===== src/rtl/hci_package.sv =====
// rtl/hci_package.sv - shared types for the HCI core arbiter
package hci_package;

    typedef enum logic {
        ARB    = 1'b0,
        LOCKED = 1'b1
    } hci_arb_state_e;

endpackage


===== src/rtl/hci_core_arbiter_route_fifo.sv =====
// rtl/hci_core_arbiter_route_fifo.sv - winner-index FIFO routing in-order responses
module hci_core_arbiter_route_fifo #(
    parameter int unsigned WIDTH = 2,
    parameter int unsigned DEPTH = 4,
    localparam int unsigned PW = (DEPTH > 1) ? $clog2(DEPTH) : 1,
    localparam int unsigned CW = $clog2(DEPTH + 1)
) (
    input  logic             clk_i,
    input  logic             rst_i,
    input  logic             clear_i,
    input  logic             push,
    input  logic [WIDTH-1:0] push_data,
    input  logic             pop,
    output logic [WIDTH-1:0] head,
    output logic             full,
    output logic             empty,
    output logic [CW-1:0]    count
);

    logic [WIDTH-1:0] mem [DEPTH];
    logic [PW-1:0]    wr_ptr;
    logic [PW-1:0]    rd_ptr;
    logic             do_push;
    logic             do_pop;

    assign full    = (count == CW'(DEPTH));
    assign empty   = (count == '0);
    assign do_push = push && !full;
    assign do_pop  = pop && !empty;
    assign head    = mem[rd_ptr];

    // Pointers wrap explicitly so non-power-of-2 depths stay in range
    always_ff @(posedge clk_i or posedge rst_i) begin
        if (rst_i) begin
            for (int i = 0; i < int'(DEPTH); i++) mem[i] <= '0;
            wr_ptr <= '0;
            rd_ptr <= '0;
            count  <= '0;
        end else if (clear_i) begin
            for (int i = 0; i < int'(DEPTH); i++) mem[i] <= '0;
            wr_ptr <= '0;
            rd_ptr <= '0;
            count  <= '0;
        end else begin
            if (do_push) begin
                mem[wr_ptr] <= push_data;
                wr_ptr      <= (wr_ptr == PW'(DEPTH - 1)) ? '0 : wr_ptr + 1'b1;
            end
            if (do_pop) begin
                rd_ptr <= (rd_ptr == PW'(DEPTH - 1)) ? '0 : rd_ptr + 1'b1;
            end
            if (do_push && !do_pop) begin
                count <= count + 1'b1;
            end else if (!do_push && do_pop) begin
                count <= count - 1'b1;
            end
        end
    end

endmodule


===== src/rtl/hci_core_arbiter_ooo_guard.sv =====
// rtl/hci_core_arbiter_ooo_guard.sv - round-robin HCI arbiter with request lock; optional HCI_CORE_ARB_PRIO_EN
module hci_core_arbiter_ooo_guard
    import hci_package::*;
#(
    parameter int unsigned NB_IN_CHAN      = 4,
    parameter int unsigned MAX_OUTSTANDING = 4,
    parameter int unsigned DW              = 32,
    parameter int unsigned AW              = 32,
    parameter int unsigned BW              = DW / 8,
    parameter int unsigned UW              = 4,
    parameter int unsigned IW              = 4,
    parameter int unsigned EW              = 1
) (
    input  logic                           clk_i,
    input  logic                           rst_i,
    input  logic                           clear_i,
`ifdef HCI_CORE_ARB_PRIO_EN
    input  logic [NB_IN_CHAN-1:0]          prio_i,
`endif
    input  logic [NB_IN_CHAN-1:0]          in_req,
    output logic [NB_IN_CHAN-1:0]          in_gnt,
    input  logic [NB_IN_CHAN-1:0][AW-1:0]  in_add,
    input  logic [NB_IN_CHAN-1:0]          in_wen,
    input  logic [NB_IN_CHAN-1:0][BW-1:0]  in_be,
    input  logic [NB_IN_CHAN-1:0][DW-1:0]  in_data,
    input  logic [NB_IN_CHAN-1:0][UW-1:0]  in_user,
    input  logic [NB_IN_CHAN-1:0][IW-1:0]  in_id,
    input  logic [NB_IN_CHAN-1:0][EW-1:0]  in_ecc,
    output logic [NB_IN_CHAN-1:0][DW-1:0]  in_r_data,
    output logic [NB_IN_CHAN-1:0]          in_r_valid,
    input  logic [NB_IN_CHAN-1:0]          in_r_ready,
    output logic [NB_IN_CHAN-1:0][UW-1:0]  in_r_user,
    output logic [NB_IN_CHAN-1:0][IW-1:0]  in_r_id,
    output logic [NB_IN_CHAN-1:0][EW-1:0]  in_r_ecc,
    output logic                           out_req,
    input  logic                           out_gnt,
    output logic [AW-1:0]                  out_add,
    output logic                           out_wen,
    output logic [BW-1:0]                  out_be,
    output logic [DW-1:0]                  out_data,
    output logic [UW-1:0]                  out_user,
    output logic [IW-1:0]                  out_id,
    output logic [EW-1:0]                  out_ecc,
    input  logic [DW-1:0]                  out_r_data,
    input  logic                           out_r_valid,
    output logic                           out_r_ready,
    input  logic [UW-1:0]                  out_r_user,
    input  logic [IW-1:0]                  out_r_id,
    input  logic [EW-1:0]                  out_r_ecc,
    output logic                           busy_o,
    output logic                           err_o
);

    localparam int unsigned SW = $clog2(NB_IN_CHAN);
    localparam int unsigned CW = $clog2(MAX_OUTSTANDING + 1);

    hci_arb_state_e        state;
    logic [SW-1:0]         rr_ptr;
    logic [SW-1:0]         win_q;
    logic [SW-1:0]         winner;
    logic [SW-1:0]         sel;
    logic [SW-1:0]         head;
    logic [NB_IN_CHAN-1:0] eligible;
    logic                  found;
    logic                  full;
    logic                  empty;
    logic [CW-1:0]         count;
    logic                  grant;
    logic                  pop;

`ifdef HCI_CORE_ARB_PRIO_EN
    // A pending priority request restricts arbitration to the priority class
    assign eligible = (|(in_req & prio_i)) ? (in_req & prio_i) : in_req;
`else
    assign eligible = in_req;
`endif

    // Two passes: first from rr_ptr upward, then wrap to the bottom
    always_comb begin
        winner = '0;
        found  = 1'b0;
        for (int k = 0; k < int'(NB_IN_CHAN); k++) begin
            if (!found && eligible[k] && (SW'(k) >= rr_ptr)) begin
                winner = SW'(k);
                found  = 1'b1;
            end
        end
        for (int k = 0; k < int'(NB_IN_CHAN); k++) begin
            if (!found && eligible[k]) begin
                winner = SW'(k);
                found  = 1'b1;
            end
        end
    end

    assign sel     = (state == LOCKED) ? win_q : winner;
    assign out_req = !full && ((state == LOCKED) ? in_req[sel] : (|eligible));
    assign grant   = out_req && out_gnt;

    always_comb begin
        in_gnt      = '0;
        in_gnt[sel] = grant;
    end

    assign out_add  = in_add[sel];
    assign out_wen  = in_wen[sel];
    assign out_be   = in_be[sel];
    assign out_data = in_data[sel];
    assign out_user = in_user[sel];
    assign out_id   = in_id[sel];
    assign out_ecc  = in_ecc[sel];

    assign out_r_ready = empty ? 1'b1 : in_r_ready[head];
    assign pop         = out_r_valid && out_r_ready && !empty;

    always_comb begin
        in_r_valid = '0;
        if (!empty) in_r_valid[head] = out_r_valid;
    end

    assign in_r_data = {NB_IN_CHAN{out_r_data}};
    assign in_r_user = {NB_IN_CHAN{out_r_user}};
    assign in_r_id   = {NB_IN_CHAN{out_r_id}};
    assign in_r_ecc  = {NB_IN_CHAN{out_r_ecc}};

    assign busy_o = (count != '0) || (state == LOCKED);

    hci_core_arbiter_route_fifo #(
        .WIDTH (SW),
        .DEPTH (MAX_OUTSTANDING)
    ) u_route_fifo (
        .clk_i     (clk_i),
        .rst_i     (rst_i),
        .clear_i   (clear_i),
        .push      (grant),
        .push_data (sel),
        .pop       (pop),
        .head      (head),
        .full      (full),
        .empty     (empty),
        .count     (count)
    );

    // Leaving LOCKED needs a real grant, so a full FIFO keeps win_q pinned
    always_ff @(posedge clk_i or posedge rst_i) begin
        if (rst_i) begin
            state  <= ARB;
            win_q  <= '0;
            rr_ptr <= '0;
            err_o  <= 1'b0;
        end else if (clear_i) begin
            state  <= ARB;
            win_q  <= '0;
            rr_ptr <= '0;
            err_o  <= 1'b0;
        end else begin
            if (grant) begin
                rr_ptr <= (sel == SW'(NB_IN_CHAN - 1)) ? '0 : sel + 1'b1;
            end
            if (out_r_valid && empty) begin
                err_o <= 1'b1;
            end
            case (state)
                ARB: begin
                    if (out_req && !out_gnt) begin
                        state <= LOCKED;
                        win_q <= winner;
                    end
                end
                LOCKED: begin
                    if (grant) state <= ARB;
                end
                default: state <= ARB;
            endcase
        end
    end

endmodule


===== config.mk =====
export PLATFORM = asap7
export DESIGN_NAME = hci_core_arbiter_ooo_guard
export DESIGN_NICKNAME = d
export VERILOG_FILES = /design/src/rtl/hci_package.sv /design/src/rtl/hci_core_arbiter_route_fifo.sv /design/src/rtl/hci_core_arbiter_ooo_guard.sv
export SDC_FILE = /design/constraint.sdc
export NUM_CORES = 1
export LEC_CHECK = 0
export ABC_AREA = 1
export ABC_CLOCK_PERIOD_IN_PS = 341
export BUFFER_PORTS_ARGS = -buffer_cell BUFx2_ASAP7_75t_R
export CAP_MARGIN = 20
export CORE_AREA = 2 2 19.3 19.5
export CORNER = TC
export CTS_CLUSTER_SIZE = 16
export DETAILED_ROUTE_END_ITERATION = 10
export DIE_AREA = 0 0 21.3 21.5
export SLEW_MARGIN = 40
export SYNTH_ARGS = -nofsm -noshare
export SYNTH_HDL_FRONTEND = slang
export SYNTH_SLANG_ARGS = --single-unit

===== constraint.sdc =====
# times in ps, capacitances in fF
create_clock -name clk_i -period 341 [get_ports clk_i]
set_input_delay 17.05 -clock clk_i [delete_from_list [all_inputs] [get_ports clk_i]]
set_output_delay 17.05 -clock clk_i [all_outputs]
set_load 2 [all_outputs]

==> results of run 1 <==
[flip-flops by register name (all words and copies together), names as in the netlist]
register / cells
u_route_fifo.count: 3
u_route_fifo.rd_ptr: 2
u_route_fifo.mem: 8
win_q: 2
u_route_fifo.wr_ptr: 2
err_o: 1
state: 1
rr_ptr: 2
[cells in the mapped netlist (all sizes together)]
cell	number	area share (%)
AOI21	12	2.3
AO32	6	1.2
OA21	8	1.4
OA22	1	0.24
AND2	6	0.87
TIEHI	1	0.073
NOR2	22	3.8
AO221	78	19
NOR3	1	0.27
DFFASRHQN	21	13
AND3	14	2.0
NAND2	15	2.4
NAND3	3	0.80
XOR2	2	0.53
INV	47	3.6
BUF	199	24
AO21	12	1.8
OAI21	16	3.1
AND4	1	0.17
AO22	84	18
OR3	5	0.73
[how the worst max path moves through the flow]
stage / end / slack (ps) / cells after the start
after floorplan: u_route_fifo.count[2]$_DFFE_PP0P_ / -34 / 14
after global placement: out_data[29] / -34 / 10
after detailed placement: out_data[29] / -35 / 11
after CTS: out_data[25] / -76 / 11
after global routing: out_data[23] / -90 / 12
final: out_add[22] / -77 / 11
[tightest hold or removal path, delay by kind of cell]
kind	cells	cell delay [ps]
AO/OA/AOI/OAI	1	23
buffers and inverters	1	16
AND/OR/NAND/NOR	1	16
[layout by cell type (no fill, tap or decap), types with 2 or more instances in the layout]
cell | netlist | layout
AND2x2 | 6 | 4
AND3x1 | 14 | 13
AO21x1 | 11 | 10
AO21x2 | 1 | 2
AO221x1 | 78 | 77
AO22x1 | 84 | 55
AO22x2 | 0 | 29
AO32x1 | 6 | 6
AOI21x1 | 12 | 12
BUFx12f | 0 | 8
BUFx2 | 198 | 361
BUFx3 | 0 | 101
BUFx4 | 0 | 4
BUFx4f | 0 | 2
BUFx6f | 1 | 29
DFFASRHQNx1 | 21 | 21
INVx1 | 43 | 41
INVx2 | 3 | 5
NAND2x1 | 13 | 12
NAND2x2 | 2 | 3
NAND3x1 | 3 | 3
NOR2x1 | 16 | 11
NOR2x2 | 6 | 11
OA21x2 | 8 | 8
OAI21x1 | 16 | 16
OR3x1 | 5 | 5
TIEHIx1 | 1 | 21
XOR2x2 | 2 | 2
[report_power, final]
| part | internal (mW) | total [mW] | switching, mW |
|---|---|---|---|
| Sequential | 0.0728 | 0.0886 | 0.0158 |
| Combinational | 0.891 | 1.72 | 0.829 |
| Clock | 0.0189 | 0.0408 | 0.0219 |
[cells by family after synthesis]
logic type | Yosys count
buf+inv | 246
compound gates | 217
simple gates | 67
flops | 21
xor+xnor | 2
other cells | 1
[per-layer routing]
layer	vias to the layer above	wire length [um]	global-route usage, %
M1	2542	-	-
M2	3679	1250	18.5
M3	897	1320	14.3
M4	457	1080	12.4
M5	53	539	6.75
M6	0	7	0.134
M7	-	0	0
[repair_timing]
action,4_1_cts,5_1_grt
hold buffers,0,3
pin swaps,30,13
gates cloned,7,0
setup buffers,20,6
endpoints found under the setup margin,102,103
hold endpoints to repair,0,12
resized for setup,113,34
[stage by stage]
stage | power [mW] | hold slack (ps)
5_1_grt | 1.95 | 2.44
3_3_place_gp | 1.55 | 34.2
4_1_cts | 1.82 | 2.64
6_report | 1.85 | 4.14
3_5_place_dp | 1.55 | 34.2
2_1_floorplan | 0.964 | 37.6
[layout make-up]
type / count / area share (%)
tie: 21 / 0.983
sequential: 21 / 8.52
timing repair buffer: 502 / 44.9
multi-input combinational: 286 / 38.9
clock buffer: 4 / 0.406
inverter: 47 / 2.33
tap: 128 / 4.00
==> impl_metrics.toml, run 1 <==
[run_status]
status = "finished with violations"
violations = "negative setup slack"

[synth]
synth-simple-area-share_pct = 11.0
synthCells = 554
synthAdderAreaFrac_pct = 0
synth-seq-cells = 21
yosysSeqAreaShare_pct = 13.3
ys_types = 27
yosys_warnings = 1
synth_comb_area_leader = "compound AO/OA/AOI/OAI gates"
synth_xor_area_share_pct = 0.534
synth-compound-area-share_pct = 47.3
synthesis.area_um2 = 60.1
avgSynthCellArea_um2 = 0.108

[global_route]
grt_max_degree = 31
grt_usage_pct = 10.2
grt_pass1_wl_mm = 5.40
grt-ovfl-total = 0
grt_pass1_vias = 6628

[power_and_ir_drop]
peakVddDrop_v = 0.00320
power.density_nw_per_um2 = 19800
leakagePower_nw = 80.1

[cts]
cts_tree = "built"
cts_buffer_depth = 2
clk_pin_slew_ps = 23
htree_levels = 1
numCtsBuffers = 3
clk_latency_ps = 53
clock-root-buffer = "BUFx4"
cts_sinks = 21

[route]
finalWirelength_mm = 4.19
routedWlPerCell_um = 4.16
drtIter0Drc = 199
vias = 7628
via_per_inst = 7.56
first_pass_iters = 4
drc = 0
ant_nets = 0

[final_layout]
fill_cells = 1458
drive_above_1_share_pct = 65.4
final_nets = 1248
postLayoutCellArea_um2 = 93.4
area_growth_pct = 55.5
antennaDiodeCount = 0
regArea_um2 = 7.96
multi_input_area_um2 = 36.3
post-route-util_pct = 31.4
final_cells = 1009

[timing]
maxSlewViolCount = 0
clock_skew_ps = 3.22
worst_slew_pin_slew_ps = 101
timing.slew.headroom_pct = 68.4
finalSetupViolations = 101
finalSetupTns_ps = -6759
clock.fmax_mhz = 2390
grt_setup_unrepaired = "true"
fin_ws_ps = -76.7
post-route-period-util_pct = 122
post-route-min-period_ps = 418
hold_violations = 0

[critical_path]
crit_type = "flip-flop to output pin"
crit_required_ps = 324
worst-path-buf-inv = 4
crit_path_start_kind = "flip-flop"
reg2reg_from = "rr_ptr[1]$_DFFE_PP0P_"
critPathSlowestCell = "DFFASRHQNx1"
end_kind = "output pin"
r2r_slack_ps = -59
startpoint = "rr_ptr[1]$_DFFE_PP0P_"
reg2reg_depth = 17
worstPathArrival_ps = 401
critPathMaxStageDelay_ps = 61
reg2reg_to = "u_route_fifo.count[0]$_DFFE_PP0P_"
worstPathMaxFanout = 18
worstPathCellList = "BUFx6f > AND3x2 > NOR2x1 > OAI21x1 > AO21x2 > BUFx6f > NOR2x2 > BUFx4 > AO22x1 > AO221x1 > BUFx2"
cpMostUsedCell = "BUFx6f"
cp_top_family = "buffers and inverters"

[die]
pin_count = 620
die_height_um = 21.5
die_x_um = 21.3
core-area_um2 = 298
initial_utilization_pct = 20.2
rows = 64
die_area_um2 = 458

[min_path]
holdCritStartpoint = "out_r_valid"
min_path_type = "primary input to flip-flop"
whs_path_depth = 3
whs_endpoint = "err_o$_DFFE_PP0P_"

[place]
placed_area_um2 = 86.1
preCtsSetupSlack_ps = -34.8
dp_hpwl_mm = 3.65
gp_congestion = 0.671
placedCellCount = 970
io_buffers = 414

[job]
drv_cap = 0
Power figures use the tool's default switching activity.
==> run 2, diff against run 1 <==
==> constraint.sdc (replaced) <==
# times in ps, capacitances in fF
create_clock -name clk_i -period 341 [get_ports clk_i]
set_input_delay 34.1 -clock clk_i [delete_from_list [all_inputs] [get_ports clk_i]]
set_output_delay 34.1 -clock clk_i [all_outputs]
set_load 2 [all_outputs]
==> run 2 against run 1 <==
Global-route usage decreased by 0.76 points; the run still ends with negative setup slack unresolved; setup slack lost 7.8 ps; maximum frequency shrank 1.8%; clock power rose by 2%; non-clock buffer count is 12 lower; critical endpoint is now out_data[23]; critical path type unchanged; final cell count fell by 1.2%; worst hold slack better by 9.4 ps.
==> impl_metrics.toml, run 2 (synthesis gave the netlist of run 1 again) <==
[run_status]
violations = "negative setup slack"
status = "finished with violations"

[timing]
hold_violations = 0
clock.fmax_mhz = 2350
finalSetupTns_ps = -7268
finalSetupViolations = 102
maxSlewViolCount = 0
worst_slew_pin_slew_ps = 98.0
clock_skew_ps = 3.76
fin_ws_ps = -84.5
post-route-min-period_ps = 425
timing.slew.headroom_pct = 69.4
grt_setup_unrepaired = "true"
post-route-period-util_pct = 125

[critical_path]
crit_type = "flip-flop to output pin"
r2r_slack_ps = -66
reg2reg_from = "rr_ptr[1]$_DFFE_PP0P_"
crit_path_start_kind = "flip-flop"
worstPathMaxFanout = 18
worstPathArrival_ps = 391
crit_required_ps = 307
reg2reg_depth = 18
end_kind = "output pin"
reg2reg_to = "u_route_fifo.count[2]$_DFFE_PP0P_"

[die]
die_x_um = 21.3
core-area_um2 = 298
die_height_um = 21.5
pin_count = 620
initial_utilization_pct = 20.2
rows = 64
die_area_um2 = 458

[job]
drv_cap = 0

[place]
io_buffers = 414
gp_congestion = 0.676
placed_area_um2 = 86.8
dp_hpwl_mm = 3.47

[power_and_ir_drop]
peakVddDrop_v = 0.00350
finalPower_mw = 1.66
leakagePower_nw = 73.1
power.density_nw_per_um2 = 18400

[route]
via_per_inst = 7.47
drc = 0
routedWlPerCell_um = 3.96
vias = 7445
ant_nets = 0
first_pass_iters = 6
drtIter0Drc = 292
finalWirelength_mm = 3.95

[final_layout]
final_cell_mix = "376 x BUFx2, 88 x BUFx3, 81 x AO22x1"
final_nets = 1236
area_growth_pct = 49.9
drive_above_1_share_pct = 61.6
antennaDiodeCount = 0
postLayoutCellArea_um2 = 90.0
top_regs = "u_route_fifo.mem x8, u_route_fifo.count x3"
largest_register = "u_route_fifo.mem"
largest_reg_flops = 8
layout_commonest_cell = "BUFx2"

[global_route]
grt_usage_pct = 9.46
grt-ovfl-total = 0
grt_pass1_vias = 6583
grt_max_degree = 41
grt_pass1_wl_mm = 5.07

[cts]
htree_levels = 1
clk_pin_slew_ps = 26
clock-root-buffer = "BUFx4"
cts_sinks = 21
cts_buffer_depth = 2
clk_latency_ps = 54
cts_tree = "built"
numCtsBuffers = 3

[min_path]
min_path_type = "primary input to asynchronous set/reset pin"
## run 2: cell types whose count changed in the layout (fill, tap and decap cells not counted), moves of 2 or more
cell	delta
AO22x2	-26
NOR2x1	+2
BUFx12f	-6
BUFx2	+15
NOR2x2	-2
AO22x1	+26
BUFx3	-13
BUFx6f	-6
## run 2: worst max-delay path by stage
| stage | from | end | slack [ps] |
|---|---|---|---|
| 2_1_floorplan | rr_ptr[1]$_DFFE_PP0P_ | u_route_fifo.count[2]$_DFFE_PP0P_ | -35 |
| 3_3_place_gp | rr_ptr[1]$_DFFE_PP0P_ | u_route_fifo.count[2]$_DFFE_PP0P_ | -27 |
| 3_5_place_dp | rr_ptr[1]$_DFFE_PP0P_ | u_route_fifo.count[2]$_DFFE_PP0P_ | -28 |
| 4_1_cts | rr_ptr[1]$_DFFE_PP0P_ | out_data[6] | -82 |
| 5_1_grt | rr_ptr[1]$_DFFE_PP0P_ | out_data[25] | -100 |
| 6_report | rr_ptr[1]$_DFFE_PP0P_ | out_data[23] | -84 |
## run 2: critical path, cell delays in order (launching register included)
cell and delay (ps):
DFFASRHQNx1 62, BUFx6f 25, AND3x2 23, NOR2x1 14
OAI21x1 14, AO21x2 35, INVx4 13, NOR2x2 26
BUFx12f 29, AO22x1 28, AO221x1 36, BUFx3 26
## run 2: final cells by class
| type | count | area (um2) |
|---|---|---|
| Inverter | 47 | 2.19 |
| Sequential cell | 21 | 7.96 |
| Clock inverter | 1 | 0.0875 |
| Fill cell | 1445 | 208 |
| Tap cell | 128 | 3.73 |
| Tie cell | 21 | 0.919 |
| Clock buffer | 3 | 0.306 |
| Multi-Input combinational cell | 286 | 35.8 |
| Timing Repair Buffer | 490 | 39.1 |
## run 2: routing by layer
| metal | routed length [um] | vias up | global-route usage (%) |
|---|---|---|---|
| M1 | - | 2518 | - |
| M2 | 1260 | 3589 | 17.9 |
| M3 | 1250 | 832 | 13.1 |
| M4 | 892 | 450 | 10.3 |
| M5 | 520 | 50 | 6.32 |
| M6 | 30 | 6 | 0.735 |
| M7 | 2 | - | 0.0370 |
## run 2: repair_timing
action	in CTS	in global routing
setup endpoints to repair	102	106
hold buffers	0	2
cloned	0	3
setup buffers	5	3
pin swaps	7	8
hold endpoints to repair	0	3
resized for setup	35	28
## run 2: power breakdown
part / switching [mW] / internal, mW
Combinational: 0.768 / 0.763
Clock: 0.0241 / 0.0174
Sequential: 0.0154 / 0.0728
## run 2: stage by stage
stage | instances | worst slack (ps) | hold slack (ps) | utilization (%)
6_report | 997 | -84.5 | 13.5 | 30.3
5_1_grt | 997 | -99.7 | 13.2 | 30.3
4_1_cts | 987 | -82.4 | 17.3 | 29.8
3_5_place_dp | 978 | -28.1 | 68.3 | 29.2
3_3_place_gp | 978 | -27.1 | 68.3 | 29.2
2_1_floorplan | 574 | -35.0 | 54.7 | -
==> run 3, diff against run 2 <==
--- a/config.mk
+++ b/config.mk
@@ -18,3 +18,4 @@
 export SYNTH_ARGS = -nofsm -noshare
 export SYNTH_HDL_FRONTEND = slang
 export SYNTH_SLANG_ARGS = --single-unit
+export TNS_END_PERCENT = 10
==> run 3 against run 2 <==
The flow still finishes with violations (negative setup slack); final area decreased by 2.0%; worst hold slack got worse by 6.6 ps; setup slack got worse by 4.9 ps; critical path type unchanged; critical endpoint is now out_add[2]; largest cell class unchanged.
==> impl_metrics.toml, run 3 (synthesis gave the netlist of run 1 again) <==
[critical_path]
worstPathMaxFanout = 17
worst-path-buf-inv = 4
worstPathArrival_ps = 396
end_kind = "output pin"
r2r_slack_ps = -30
crit_type = "flip-flop to output pin"
cp_top_family = "buffers and inverters"
critPathMaxStageDelay_ps = 61
worstPathCellList = "BUFx6f > AND3x2 > NOR2x1 > OAI21x1 > AO21x2 > NOR2x1 > BUFx6f > BUFx6f > AO221x1 > BUFx3"
crit_path_start_kind = "flip-flop"
cpMostUsedCell = "BUFx6f"
crit_required_ps = 307
critPathSlowestCell = "DFFASRHQNx1"

[die]
rows = 64
initial_utilization_pct = 20.2
die_height_um = 21.5
die_x_um = 21.3
pin_count = 620
core-area_um2 = 298
die_area_um2 = 458

[route]
first_pass_iters = 4
wl_m3_mm = 1.31
vias = 7458
m4_length_mm = 1.02
routedWlPerCell_um = 4.14
wl_m2_mm = 1.19
via_per_inst = 7.60
drc = 0
drtIter0Drc = 267
finalWirelength_mm = 4.06
ant_nets = 0

[timing]
hold_ws_ps = 6.89
timing.slew.headroom_pct = 69.6
post-route-period-util_pct = 126
clock.fmax_mhz = 2320
grt_setup_unrepaired = "true"
fin_ws_ps = -89.3
finalSetupTns_ps = -7066
worst_slew_pin_slew_ps = 97.1
maxSlewViolCount = 0
post-route-min-period_ps = 430
finalSetupViolations = 102
hold_violations = 0
clock_skew_ps = 2.70

[cts]
cts_buffer_depth = 2
cts_tree = "built"
clk_pin_slew_ps = 25
post-cts-setup-buffers = 0
clk_latency_ps = 53
numCtsBuffers = 3
cts_sinks = 21
htree_levels = 1
clock-root-buffer = "BUFx4"

[final_layout]
largest_register = "u_route_fifo.mem"
post-route-util_pct = 29.6
final_nets = 1220
antennaDiodeCount = 0
top_regs = "u_route_fifo.mem x8, u_route_fifo.count x3"
layout_commonest_cell = "BUFx2"
drive_above_1_share_pct = 61.1
area_growth_pct = 46.9
largest_reg_flops = 8
final_cell_mix = "380 x BUFx2, 79 x AO22x1, 78 x AO221x1"

[global_route]
grt_max_degree = 39
grt_pass1_vias = 6486
grt-ovfl-total = 0
grt_pass1_wl_mm = 5.26
grt_usage_pct = 9.91

[power_and_ir_drop]
peakVddDrop_v = 0.00429
leakagePower_nw = 70.1
power.density_nw_per_um2 = 18400

[min_path]
min_path_type = "primary input to asynchronous set/reset pin"

[run_status]
violations = "negative setup slack"
status = "finished with violations"

[place]
preCtsSetupSlack_ps = -33.4
dp_hpwl_mm = 3.64
gp_congestion = 0.670
io_buffers = 414

[job]
drv_cap = 0
-- run 3: cell types whose count changed in the layout (fill, tap and decap cells not counted), moves of 2 or more --
cell,change
BUFx3,-13
AO22x2,+2
AO22x1,-2
BUFx10,+2
BUFx6f,-11
BUFx2,+4
BUFx4f,+3
-- run 3: where the power goes --
part / internal (mW) / switching [mW] / leakage, nW
clock: 0.0189 / 0.0236 / 0.426
combinational: 0.723 / 0.773 / 66.6
sequential: 0.0728 / 0.0123 / 3.07
-- run 3: path summary, 6_finish.rpt --
| path | startpoint | end | depth (start not counted) |
|---|---|---|---|
| worst max-delay path | rr_ptr[1]$_DFFE_PP0P_ | out_add[2] | 10 |
| worst min-delay path | rst_i | u_route_fifo.count[1]$_DFFE_PP0P_ | 3 |
| worst max register to register | rr_ptr[1]$_DFFE_PP0P_ | u_route_fifo.count[2]$_DFFE_PP0P_ | 16 |
| worst min register to register | u_route_fifo.mem[1]$_DFFE_PP0P_ | u_route_fifo.mem[1]$_DFFE_PP0P_ | 2 |
| max in group asynchronous | rst_i | win_q[0]$_DFFE_PP0P_ | 5 |
| min in group clk_i | out_r_valid | err_o$_DFFE_PP0P_ | 3 |
-- run 3: tightest hold or removal path, cell delays in order --
cell	delay, ps
BUFx2	15
BUFx2	17
INVx1	29
-- run 3: timing repair --
action / CTS / global route
hold endpoints to repair: 6 / 0
hold buffers: 1 / 0
gates resized for setup: 48 / 9
pin swaps: 8 / 4
cloned: 0 / 0
setup endpoints to repair: 103 / 106
-- run 3: layer usage --
layer | track usage [%] | part of all wire, % | up-vias
M1 | - | - | 2486
M2 | 17.5 | 29 | 3629
M3 | 14.4 | 32 | 840
M4 | 11.8 | 25 | 449
M5 | 6.52 | 13 | 54
M6 | 0.147 | 0.32 | 0
M7 | 0 | 0 | -
-- run 3: stage by stage --
step                std cells  power (mW)  instance area (um2)
floorplan                 574       0.968                 61.3
finish                    981        1.62                 88.3
detailed placement        976        1.53                 86.5
global placement          974        1.53                 86.2
global route              981        1.71                 88.3
CTS                       981        1.65                 88.1
-- run 3: area by class of cell --
type | count | area (um2)
clock buffer | 4 | 0.379
inverter | 47 | 2.19
fill | 1435 | 209
sequential | 21 | 7.96
multi-input combinational | 286 | 35.7
tie | 21 | 0.919
timing repair buffer | 474 | 37.3
tap | 128 | 3.73
